**src/rtl/pipe_pkg.sv**
```systemverilog
// Shared types and defaults for the pipeline hazard controller.
// Forwarding select codes, HI/LO occupancy states and the default mult/div latency.
package pipe_pkg;

    localparam int MD_LATENCY_DEFAULT = 32;
    localparam int WIDTH_DEFAULT      = 8;

    typedef enum logic [1:0] {
        FWD_RF  = 2'b00,
        FWD_WB  = 2'b01,
        FWD_MEM = 2'b10
    } fwd_sel_t;

    typedef enum logic {
        IDLE = 1'b0,
        BUSY = 1'b1
    } md_state_t;

    // Operand source for one Execute operand; the younger (MEM) producer wins.
    function automatic fwd_sel_t fwd_pick(
        input logic [4:0] src,
        input logic       en_m,
        input logic [4:0] dst_m,
        input logic       en_w,
        input logic [4:0] dst_w
    );
        if (en_m && (dst_m != 5'd0) && (dst_m == src))
            return FWD_MEM;
        else if (en_w && (dst_w != 5'd0) && (dst_w == src))
            return FWD_WB;
        else
            return FWD_RF;
    endfunction

endpackage

```
**src/rtl/pipe_hazard_ctrl_md_occupancy.sv**
```systemverilog
// HI/LO unit occupancy tracker: IDLE/BUSY FSM plus 8-bit down-counter.
// A start from Execute keeps the unit busy for exactly MD_LATENCY cycles
// after the start cycle; starts while busy are ignored.
module md_occupancy
    import pipe_pkg::*;
#(
    parameter int MD_LATENCY = MD_LATENCY_DEFAULT
) (
    input  logic clk_i,
    input  logic reset_i,
    input  logic md_start_i,
    output logic md_busy
);

    // Counter holds the number of busy cycles still to come after the current one.
    localparam logic [7:0] LOAD_VAL = 8'(MD_LATENCY - 1);

    md_state_t  r_state;
    logic [7:0] r_cnt;

    // Occupancy FSM and remaining-cycle counter; reset aborts any count in flight.
    always_ff @(posedge clk_i or posedge reset_i) begin
        if (reset_i) begin
            r_state <= IDLE;
            r_cnt   <= 8'd0;
        end else begin
            case (r_state)
                IDLE: begin
                    if (md_start_i) begin
                        r_state <= BUSY;
                        r_cnt   <= LOAD_VAL;
                    end
                end
                BUSY: begin
                    if (r_cnt == 8'd0) begin
                        r_state <= IDLE;
                    end else begin
                        r_cnt <= r_cnt - 8'd1;
                    end
                end
                default: begin
                    r_state <= IDLE;
                    r_cnt   <= 8'd0;
                end
            endcase
        end
    end

    assign md_busy = (r_state == BUSY);

endmodule

```
**src/rtl/pipe_hazard_ctrl.sv**
```systemverilog
// Pipeline hazard controller: operand forwarding, load-use / RAW stalls,
// HI/LO structural stall and taken-branch flush.
// Build option: define PIPE_FORWARDING_EN to enable forwarding; without it the
// forwarding selects stay at the register file and any RAW dependency on an
// EX or MEM producer stalls Decode instead.
module pipe_hazard_ctrl
    import pipe_pkg::*;
#(
    parameter int MD_LATENCY = MD_LATENCY_DEFAULT,
    parameter int WIDTH      = WIDTH_DEFAULT
) (
    input  logic       clk_i,
    input  logic       reset_i,
    input  logic [4:0] rs_addr_id5,
    input  logic [4:0] rt_addr_id5,
    input  logic [4:0] rs_addr_ie5,
    input  logic [4:0] rt_addr_ie5,
    input  logic [4:0] dst_reg_addr_ie5,
    input  logic       enable_wreg_ie,
    input  logic       mem_to_reg_ie,
    input  logic [4:0] dst_reg_addr_om5,
    input  logic       enable_wreg_om,
    input  logic [4:0] dst_reg_addr_ow5,
    input  logic       enable_wreg_ow,
    input  logic       branch_taken_om,
    input  logic       md_start_ie,
    input  logic       md_use_id,
    output logic       stall_f_o,
    output logic       stall_d_o,
    output logic       flush_d_o,
    output logic       flush_e_o,
    output logic [1:0] fwd_a_oe2,
    output logic [1:0] fwd_b_oe2,
    output logic       md_busy_o
);

    logic             w_md_busy;
    logic             w_load_use;
    logic             w_data_stall;
    logic             w_struct_stall;
    logic             w_stall;
    logic [WIDTH-1:0] w_unused_width;

    // Datapath width is carried for package consistency only.
    assign w_unused_width = '0;

    md_occupancy #(
        .MD_LATENCY (MD_LATENCY)
    ) u_md_occupancy (
        .clk_i      (clk_i),
        .reset_i    (reset_i),
        .md_start_i (md_start_ie),
        .md_busy    (w_md_busy)
    );

    assign md_busy_o = w_md_busy;

    // A load in Execute cannot forward in time for a dependent instruction in Decode.
    assign w_load_use = mem_to_reg_ie && (dst_reg_addr_ie5 != 5'd0) &&
                        ((dst_reg_addr_ie5 == rs_addr_id5) ||
                         (dst_reg_addr_ie5 == rt_addr_id5));

`ifdef PIPE_FORWARDING_EN

    logic w_unused_fwd;
    assign w_unused_fwd = enable_wreg_ie;

    // Operand selects for Execute, MEM producer first.
    always_comb begin
        fwd_a_oe2 = fwd_pick(rs_addr_ie5, enable_wreg_om, dst_reg_addr_om5,
                             enable_wreg_ow, dst_reg_addr_ow5);
        fwd_b_oe2 = fwd_pick(rt_addr_ie5, enable_wreg_om, dst_reg_addr_om5,
                             enable_wreg_ow, dst_reg_addr_ow5);
    end

    assign w_data_stall = w_load_use;

`else

    logic w_unused_fwd;
    logic w_raw_rs;
    logic w_raw_rt;

    // EX operand addresses and the WB producer do not matter without forwarding;
    // the register file writes before it reads.
    assign w_unused_fwd = ^{rs_addr_ie5, rt_addr_ie5, dst_reg_addr_ow5, enable_wreg_ow};

    // Any Decode source still in flight in EX or MEM must wait.
    always_comb begin
        fwd_a_oe2 = FWD_RF;
        fwd_b_oe2 = FWD_RF;
        w_raw_rs  = (rs_addr_id5 != 5'd0) &&
                    ((enable_wreg_ie && (dst_reg_addr_ie5 == rs_addr_id5)) ||
                     (enable_wreg_om && (dst_reg_addr_om5 == rs_addr_id5)));
        w_raw_rt  = (rt_addr_id5 != 5'd0) &&
                    ((enable_wreg_ie && (dst_reg_addr_ie5 == rt_addr_id5)) ||
                     (enable_wreg_om && (dst_reg_addr_om5 == rt_addr_id5)));
    end

    assign w_data_stall = w_load_use || w_raw_rs || w_raw_rt;

`endif

    // HI/LO reader or new mult/div must wait while the unit is occupied.
    assign w_struct_stall = w_md_busy && md_use_id;

    // Coincident hazards collapse into a single stall.
    assign w_stall = w_data_stall || w_struct_stall;

    // A taken branch squashes the younger instructions and overrides every stall.
    always_comb begin
        stall_f_o = w_stall && !branch_taken_om;
        stall_d_o = w_stall && !branch_taken_om;
        flush_d_o = branch_taken_om;
        flush_e_o = w_stall || branch_taken_om;
    end

endmodule

```
**config.mk**
```make
export PLATFORM = ihp-sg13g2
export DESIGN_NAME = pipe_hazard_ctrl
export DESIGN_NICKNAME = d
export VERILOG_FILES = /design/src/rtl/pipe_pkg.sv /design/src/rtl/pipe_hazard_ctrl_md_occupancy.sv /design/src/rtl/pipe_hazard_ctrl.sv
export SDC_FILE = /design/constraint.sdc
export NUM_CORES = 1
export LEC_CHECK = 0
export ABC_AREA = 0
export BUFFER_PORTS_ARGS = -buffer_cell sg13g2_buf_1
export CAP_MARGIN = 10
export CELL_PAD_IN_SITES_DETAIL_PLACEMENT = 2
export CELL_PAD_IN_SITES_GLOBAL_PLACEMENT = 2
export CORE_MARGIN = 20
export CORE_UTILIZATION = 27
export DETAILED_ROUTE_END_ITERATION = 8
export PLACE_DENSITY_LB_ADDON = 0.25
export RECOVER_POWER = 25
export SYNTH_ARGS = -nofsm -noshare
export SYNTH_HDL_FRONTEND = slang
export SYNTH_SLANG_ARGS = --single-unit
```
**constraint.sdc**
```tcl
create_clock -name clk_i -period 2.7 [get_ports clk_i]
set_clock_uncertainty 0.1 [all_clocks]
set_input_delay 0.405 -clock clk_i [delete_from_list [all_inputs] [get_ports clk_i]]
set_output_delay 0.405 -clock clk_i [all_outputs]
set_load 0.02 [all_outputs]
```
==> impl_metrics.tcl, run 1 <==
set metrics [dict create \
    dieArea_um2 12600 \
    routedWlPerCell_um 28.4 \
    fin_cells 138 \
    power_uw 544 \
    ys_seq_elements 9 \
    finalMaxSlewViolations 0 \
    post-place-ws_ps 747 \
    cap_violations 0 \
    fp.dieW_um 112 \
    fillers 370 \
    layout_common_cells "buf_1, xor2_1, nor2b_1" \
    layout-drive-gt1-share_pct 2.90 \
    yosysWarnings 1 \
    final_common_cell "buf_1" \
    multi_input_comb_area_um2 875 \
    antennaDiodeCount 0 \
    path_max_fanout 4 \
    grt-ovfl-total 0 \
    place_inst 134 \
    relSlewSlack_pct 87.7 \
    criticalPathCategory "primary input to primary output" \
    drt_iter0_markers 19 \
    hold_viol 0 \
    coreArea_um2 4900 \
    syn-cell-area_um2 1410 \
    hold-worst-slack_ps 214 \
    htreeDepth 1 \
    grt_pass1_wl_um 6130 \
    start_util_pct 28.7 \
    clkLatencyLatePin_ps 160 \
    antenna_found_initial 0 \
    gp_congestion 0.495 \
    drv_fanout 0 \
    cts_tree "done" \
    cts_resized 0 \
    timing.final.ws_setup_ps 756 \
    vias_per_cell 5.62 \
    ctsHoldBuffers 0 \
    dr.pass1.iters 4 \
    ys_seq_area_share_pct 31.4 \
    dp_hpwl_um 3450 \
    nNetsFinal 183 \
    outcome "finished, final reports clean" \
    syn_to_final_growth_pct 19.5 \
    finalSetupTns_ps 0 \
    clock-root-buffer "buf_4" \
    seq_area_um2 441 \
    metal4_length_um 18 \
    post-cts-setup-buffer-count 0 \
    crit_required_ps 2190 \
    wl_um 3920 \
    cts.clk_slew.worst_paths_ps 40 \
    cp.arrival_ps 1440 \
    grt_use_total_pct 4.55 \
    period_needed_ps 1940 \
    io_pins 53 \
    critPathCaptureType "primary output" \
    metal3_length_um 1440 \
    cts_sinks 9 \
    synth_area_per_cell_um2 13.7 \
    p_leak_nw 199 \
    rows 18 \
    wl_metal2_um 2460 \
    syn_inst 103 \
    post-route-period-util_pct 72.0 \
    rsz0062_at_grt "false" \
    fmax_ghz 0.514 \
    grt_pass1_vias 889 \
    cts.path.max_buffers 2 \
    num_vias 776 \
    ant_nets 0 \
    p_per_area_nw_per_um2 324 \
    numPortBuffers 32 \
    setup_violations 0 \
    cts-buffers-inserted 3 \
    drc 0 \
    hold_path.class "flop to flop" \
    yosys.cell_types.count 25 \
    grt_start_max_net_pins 9 \
    critPathLaunchType "primary input" \
    worst_slew_pin_slew_ps 309 \
    die_y_um 112 \
    irDropWorstVdd_mv 3.19 \
    taps 0 \
]
## power by group
part           switching (mW)  internal [mW]  total [mW]
Sequential             0.0384          0.257       0.295
Clock                  0.0291         0.0418      0.0711
Combinational          0.0922         0.0858       0.178
## state kept, by name, summed over array words and instances, names as in the netlist
register,flops
u_md_occupancy.r_cnt,8
u_md_occupancy.md_busy,1
## metal layers
layer | vias to the layer above | part of all wire (%) | global-route usage [%]
Metal5 | - | 0 | 0
Metal2 | 344 | 63 | 12.7
Metal4 | 0 | 0.46 | 0
Metal3 | 7 | 37 | 6.37
Metal1 | 425 | - | -
## worst paths after layout
path / from / end / slack, ps / depth (start not counted)
worst max register to register: u_md_occupancy.r_cnt[0] / u_md_occupancy.r_cnt[4] / 1190 / 6
min in group asynchronous: reset_i / u_md_occupancy.r_cnt[3] / 340 / 2
worst min-delay path: u_md_occupancy.r_cnt[7] / u_md_occupancy.r_cnt[7] / 210 / 1
worst max-delay path: dst_reg_addr_ie5[4] / stall_d_o / 760 / 8
max in group asynchronous: reset_i / u_md_occupancy.r_cnt[5] / 1870 / 3
worst min register to register: u_md_occupancy.r_cnt[7] / u_md_occupancy.r_cnt[7] / 210 / 1
## cell type report
type / instances / share of cell area (%)
multi-input combinational: 80 / 52.1
clock buffer: 3 / 2.59
tie: 4 / 1.73
inverter: 6 / 1.94
timing repair buffer: 35 / 15.1
sequential: 9 / 26.2
clock inverter: 1 / 0.324
## critical path: stages
cell and delay, ps:
buf_1 100, nor2b_1 90, nor4_1 240, nand4_1 170, a22oi_1 110, nor4_1 80, nor2_1 90, buf_1 150
## per-stage QoR
step,util [%],cell area (um^2)
2_1_floorplan,-,1430
3_3_place_gp,33.3,1630
3_5_place_dp,33.3,1630
4_1_cts,34.3,1680
5_1_grt,34.3,1680
6_report,34.3,1680
## logic make-up (layout without fill, tap and decap cells)
logic type	Yosys count	after routing	share of synthesized area (%)
xor gates and xnor gates	17	17	17.5
muxes	1	1	1.29
other	1	4	0.516
and+or+nand+nor	47	47	32.8
AOI/OAI and AO/OA	15	15	10.6
DFF	9	9	31.4
buffers and inverters	13	45	5.94
## cells in the mapped netlist (all sizes together)
| cell type | n | area share (%) |
|---|---|---|
| nand2 | 4 | 2.1 |
| a21oi | 2 | 1.3 |
| and2 | 1 | 0.65 |
| dfrbpq | 9 | 31 |
| nor3 | 4 | 3.1 |
| or4 | 2 | 2.1 |
| or2 | 1 | 0.65 |
| nand3b | 3 | 2.7 |
| nand3 | 4 | 2.6 |
| xor2 | 14 | 14 |
| a21o | 2 | 1.8 |
| mux2 | 1 | 1.3 |
| o21ai | 8 | 5.2 |
| buf | 7 | 3.6 |
| nor4 | 8 | 6.2 |
| nor2b | 10 | 6.5 |
| nor2 | 4 | 2.1 |
| tielo | 1 | 0.52 |
| and3 | 1 | 0.90 |
| a22oi | 3 | 2.3 |
| nand4 | 1 | 0.77 |
| nand2b | 4 | 2.6 |
| inv | 6 | 2.3 |
| xnor2 | 3 | 3.1 |
Power figures use the tool's default switching activity.
==> run 2: changes to the inputs <==
Settings changed: CORE_UTILIZATION 27 to 25.
Clock period 2.7 ns to 2 ns, I/O delays scaled along.
==> run 2 against run 1 <==
  * Global-route usage shrank 0.40 points
  * Combinational power up 32%
  * Final area is the same
  * Non-clock buffer count unchanged
  * First-iteration DRC count up 26%
  * Register-to-register slack worse by 700 ps
  * Die area is 5.1% higher
  * Sequential power is 36% higher
  * Clock-buffer cell count did not move
  * Sequential share of layout area stayed put
  * Via count increased by 3.2%
  * Largest cell class unchanged
==> impl_metrics.tcl, run 2 (synthesized netlist as in run 1, its figures left out) <==
set metrics [dict create \
    outcome "finished, final reports clean" \
    ant_nets 0 \
    fmax_ghz 0.586 \
    numPortBuffers 32 \
    whs_path_depth 1 \
    start_util_pct 26.3 \
    wl_um 3940 \
    p_per_area_nw_per_um2 437 \
    finalSetupTns_ps 0 \
    post-route-period-util_pct 85.3 \
    hold_end "u_md_occupancy.r_cnt[7]" \
    grt_pass1_vias 911 \
    cp.arrival_ps 1310 \
    fin_util_pct 31.4 \
    cts_sinks 9 \
    grt_pass1_wl_um 5940 \
    grt_use_total_pct 4.15 \
    min_from "u_md_occupancy.r_cnt[7]" \
    drt_iter0_markers 24 \
    die_y_um 115 \
    finalMaxSlewViolations 0 \
    clkLatencyLatePin_ps 170 \
    setup_violations 0 \
    fin_cells 138 \
    path_delay_family "simple AND/OR/NAND/NOR gates" \
    rows 19 \
    post-cts-setup-buffer-count 0 \
    num_vias 801 \
    syn_to_final_growth_pct 19.5 \
    hold_viol 0 \
    path_max_fanout 4 \
    dp_hpwl_um 3440 \
    irDropWorstVdd_mv 2.63 \
    hold_path.class "flop to flop" \
    critPathBufInv 2 \
    criticalPathCategory "primary input to primary output" \
    antenna_found_initial 0 \
    largest_reg_flops 8 \
    critPathLaunchType "primary input" \
    layout_common_cells "buf_1, xor2_1, nor2b_1" \
    dr.pass1.iters 3 \
    antennaDiodeCount 0 \
    ctsHoldBuffers 0 \
    coreArea_um2 5340 \
    crit_chain "buf_1, nor2b_1, nor4_1, nand4_1, a22oi_1, nor4_1, nor2_1, buf_1" \
    max_stage_delay_ps 230 \
    seq_area_um2 441 \
    drv_fanout 0 \
    cap_violations 0 \
    vias_per_cell 5.80 \
    period_needed_ps 1710 \
    taps 0 \
    reg2reg_slack_ps 490 \
    rsz0062_at_grt "false" \
    worst_slew_pin_slew_ps 339 \
    regMostFlops "u_md_occupancy.r_cnt" \
    dieArea_um2 13200 \
    relSlewSlack_pct 86.5 \
    layout-drive-gt1-share_pct 2.90 \
    htreeDepth 1 \
    cts.path.max_buffers 2 \
    drc 0 \
    crit_required_ps 1600 \
    cts_tree "done" \
    design_area_um2 1680 \
    nNetsFinal 183 \
    final_common_cell "buf_1" \
    r2r_start "u_md_occupancy.r_cnt[0]" \
    routedWlPerCell_um 28.6 \
    fp.dieW_um 115 \
    p_leak_nw 227 \
    cts.clk_slew.worst_paths_ps 40 \
    multi_input_comb_area_um2 875 \
    clock-root-buffer "buf_4" \
    cts_resized 0 \
    place_inst 134 \
    reg2reg_to "u_md_occupancy.r_cnt[3]" \
    grt_start_max_net_pins 9 \
    critPathCaptureType "primary output" \
    cts-buffers-inserted 3 \
    fillers 409 \
    io_pins 53 \
    reg2regPathDepth 6 \
    cp_slowest_cell "nor4_1" \
    placed_area_um2 1630 \
    gp_congestion 0.468 \
    grt-ovfl-total 0 \
]
## run 2: cell counts in the layout (fill, tap and decap cells not counted)
Identical to the previous run, type by type.
## run 2: metrics by stage
step,total power [mW],hold WS [ps],setup slack [ps]
after CTS,0.741,228,297
after global placement,0.622,205,308
after floorplan,0.560,179,430
after global routing,0.782,242,166
final,0.734,221,295
after detailed placement,0.641,217,300
## run 2: worst register-to-register path: stages, from the launching register on
cell      delay, ps
dfrbpq_1        230
or4_1           250
nor3_2          110
nand3b_1        150
o21ai_1         320
nor3_1          110
a21o_1          120
## run 2: cell type report
cell class | count | area share (%)
clock inverter | 1 | 0.324
timing repair buffer | 35 | 15.1
inverter | 6 | 1.94
sequential | 9 | 26.2
multi-input combinational | 80 | 52.1
clock buffer | 3 | 2.59
tie | 4 | 1.73
## run 2: worst max path at each step
stage | startpoint | endpoint | slack [ps] | depth (start not counted)
3_3_place_gp | dst_reg_addr_ie5[4] | stall_f_o | 310 | 8
2_1_floorplan | dst_reg_addr_ie5[0] | stall_f_o | 430 | 7
6_report | rt_addr_id5[0] | stall_d_o | 290 | 8
4_1_cts | rt_addr_id5[0] | stall_f_o | 300 | 8
5_1_grt | rt_addr_id5[0] | stall_f_o | 170 | 8
3_5_place_dp | rt_addr_id5[0] | stall_d_o | 300 | 8
## run 2: metal layers
layer   track usage [%]  vias up  wire length (um)  share of wire, %
Metal5                0        -                 0                 0
Metal4                0        0                 0                 0
Metal3             6.54        0              1800                46
Metal2             10.6      373              2150                54
Metal1                -      428                 -                 -
## run 2: report_power, final
group	switching, mW	internal [mW]
clock	0.0417	0.0565
combinational	0.120	0.116
sequential	0.0536	0.346
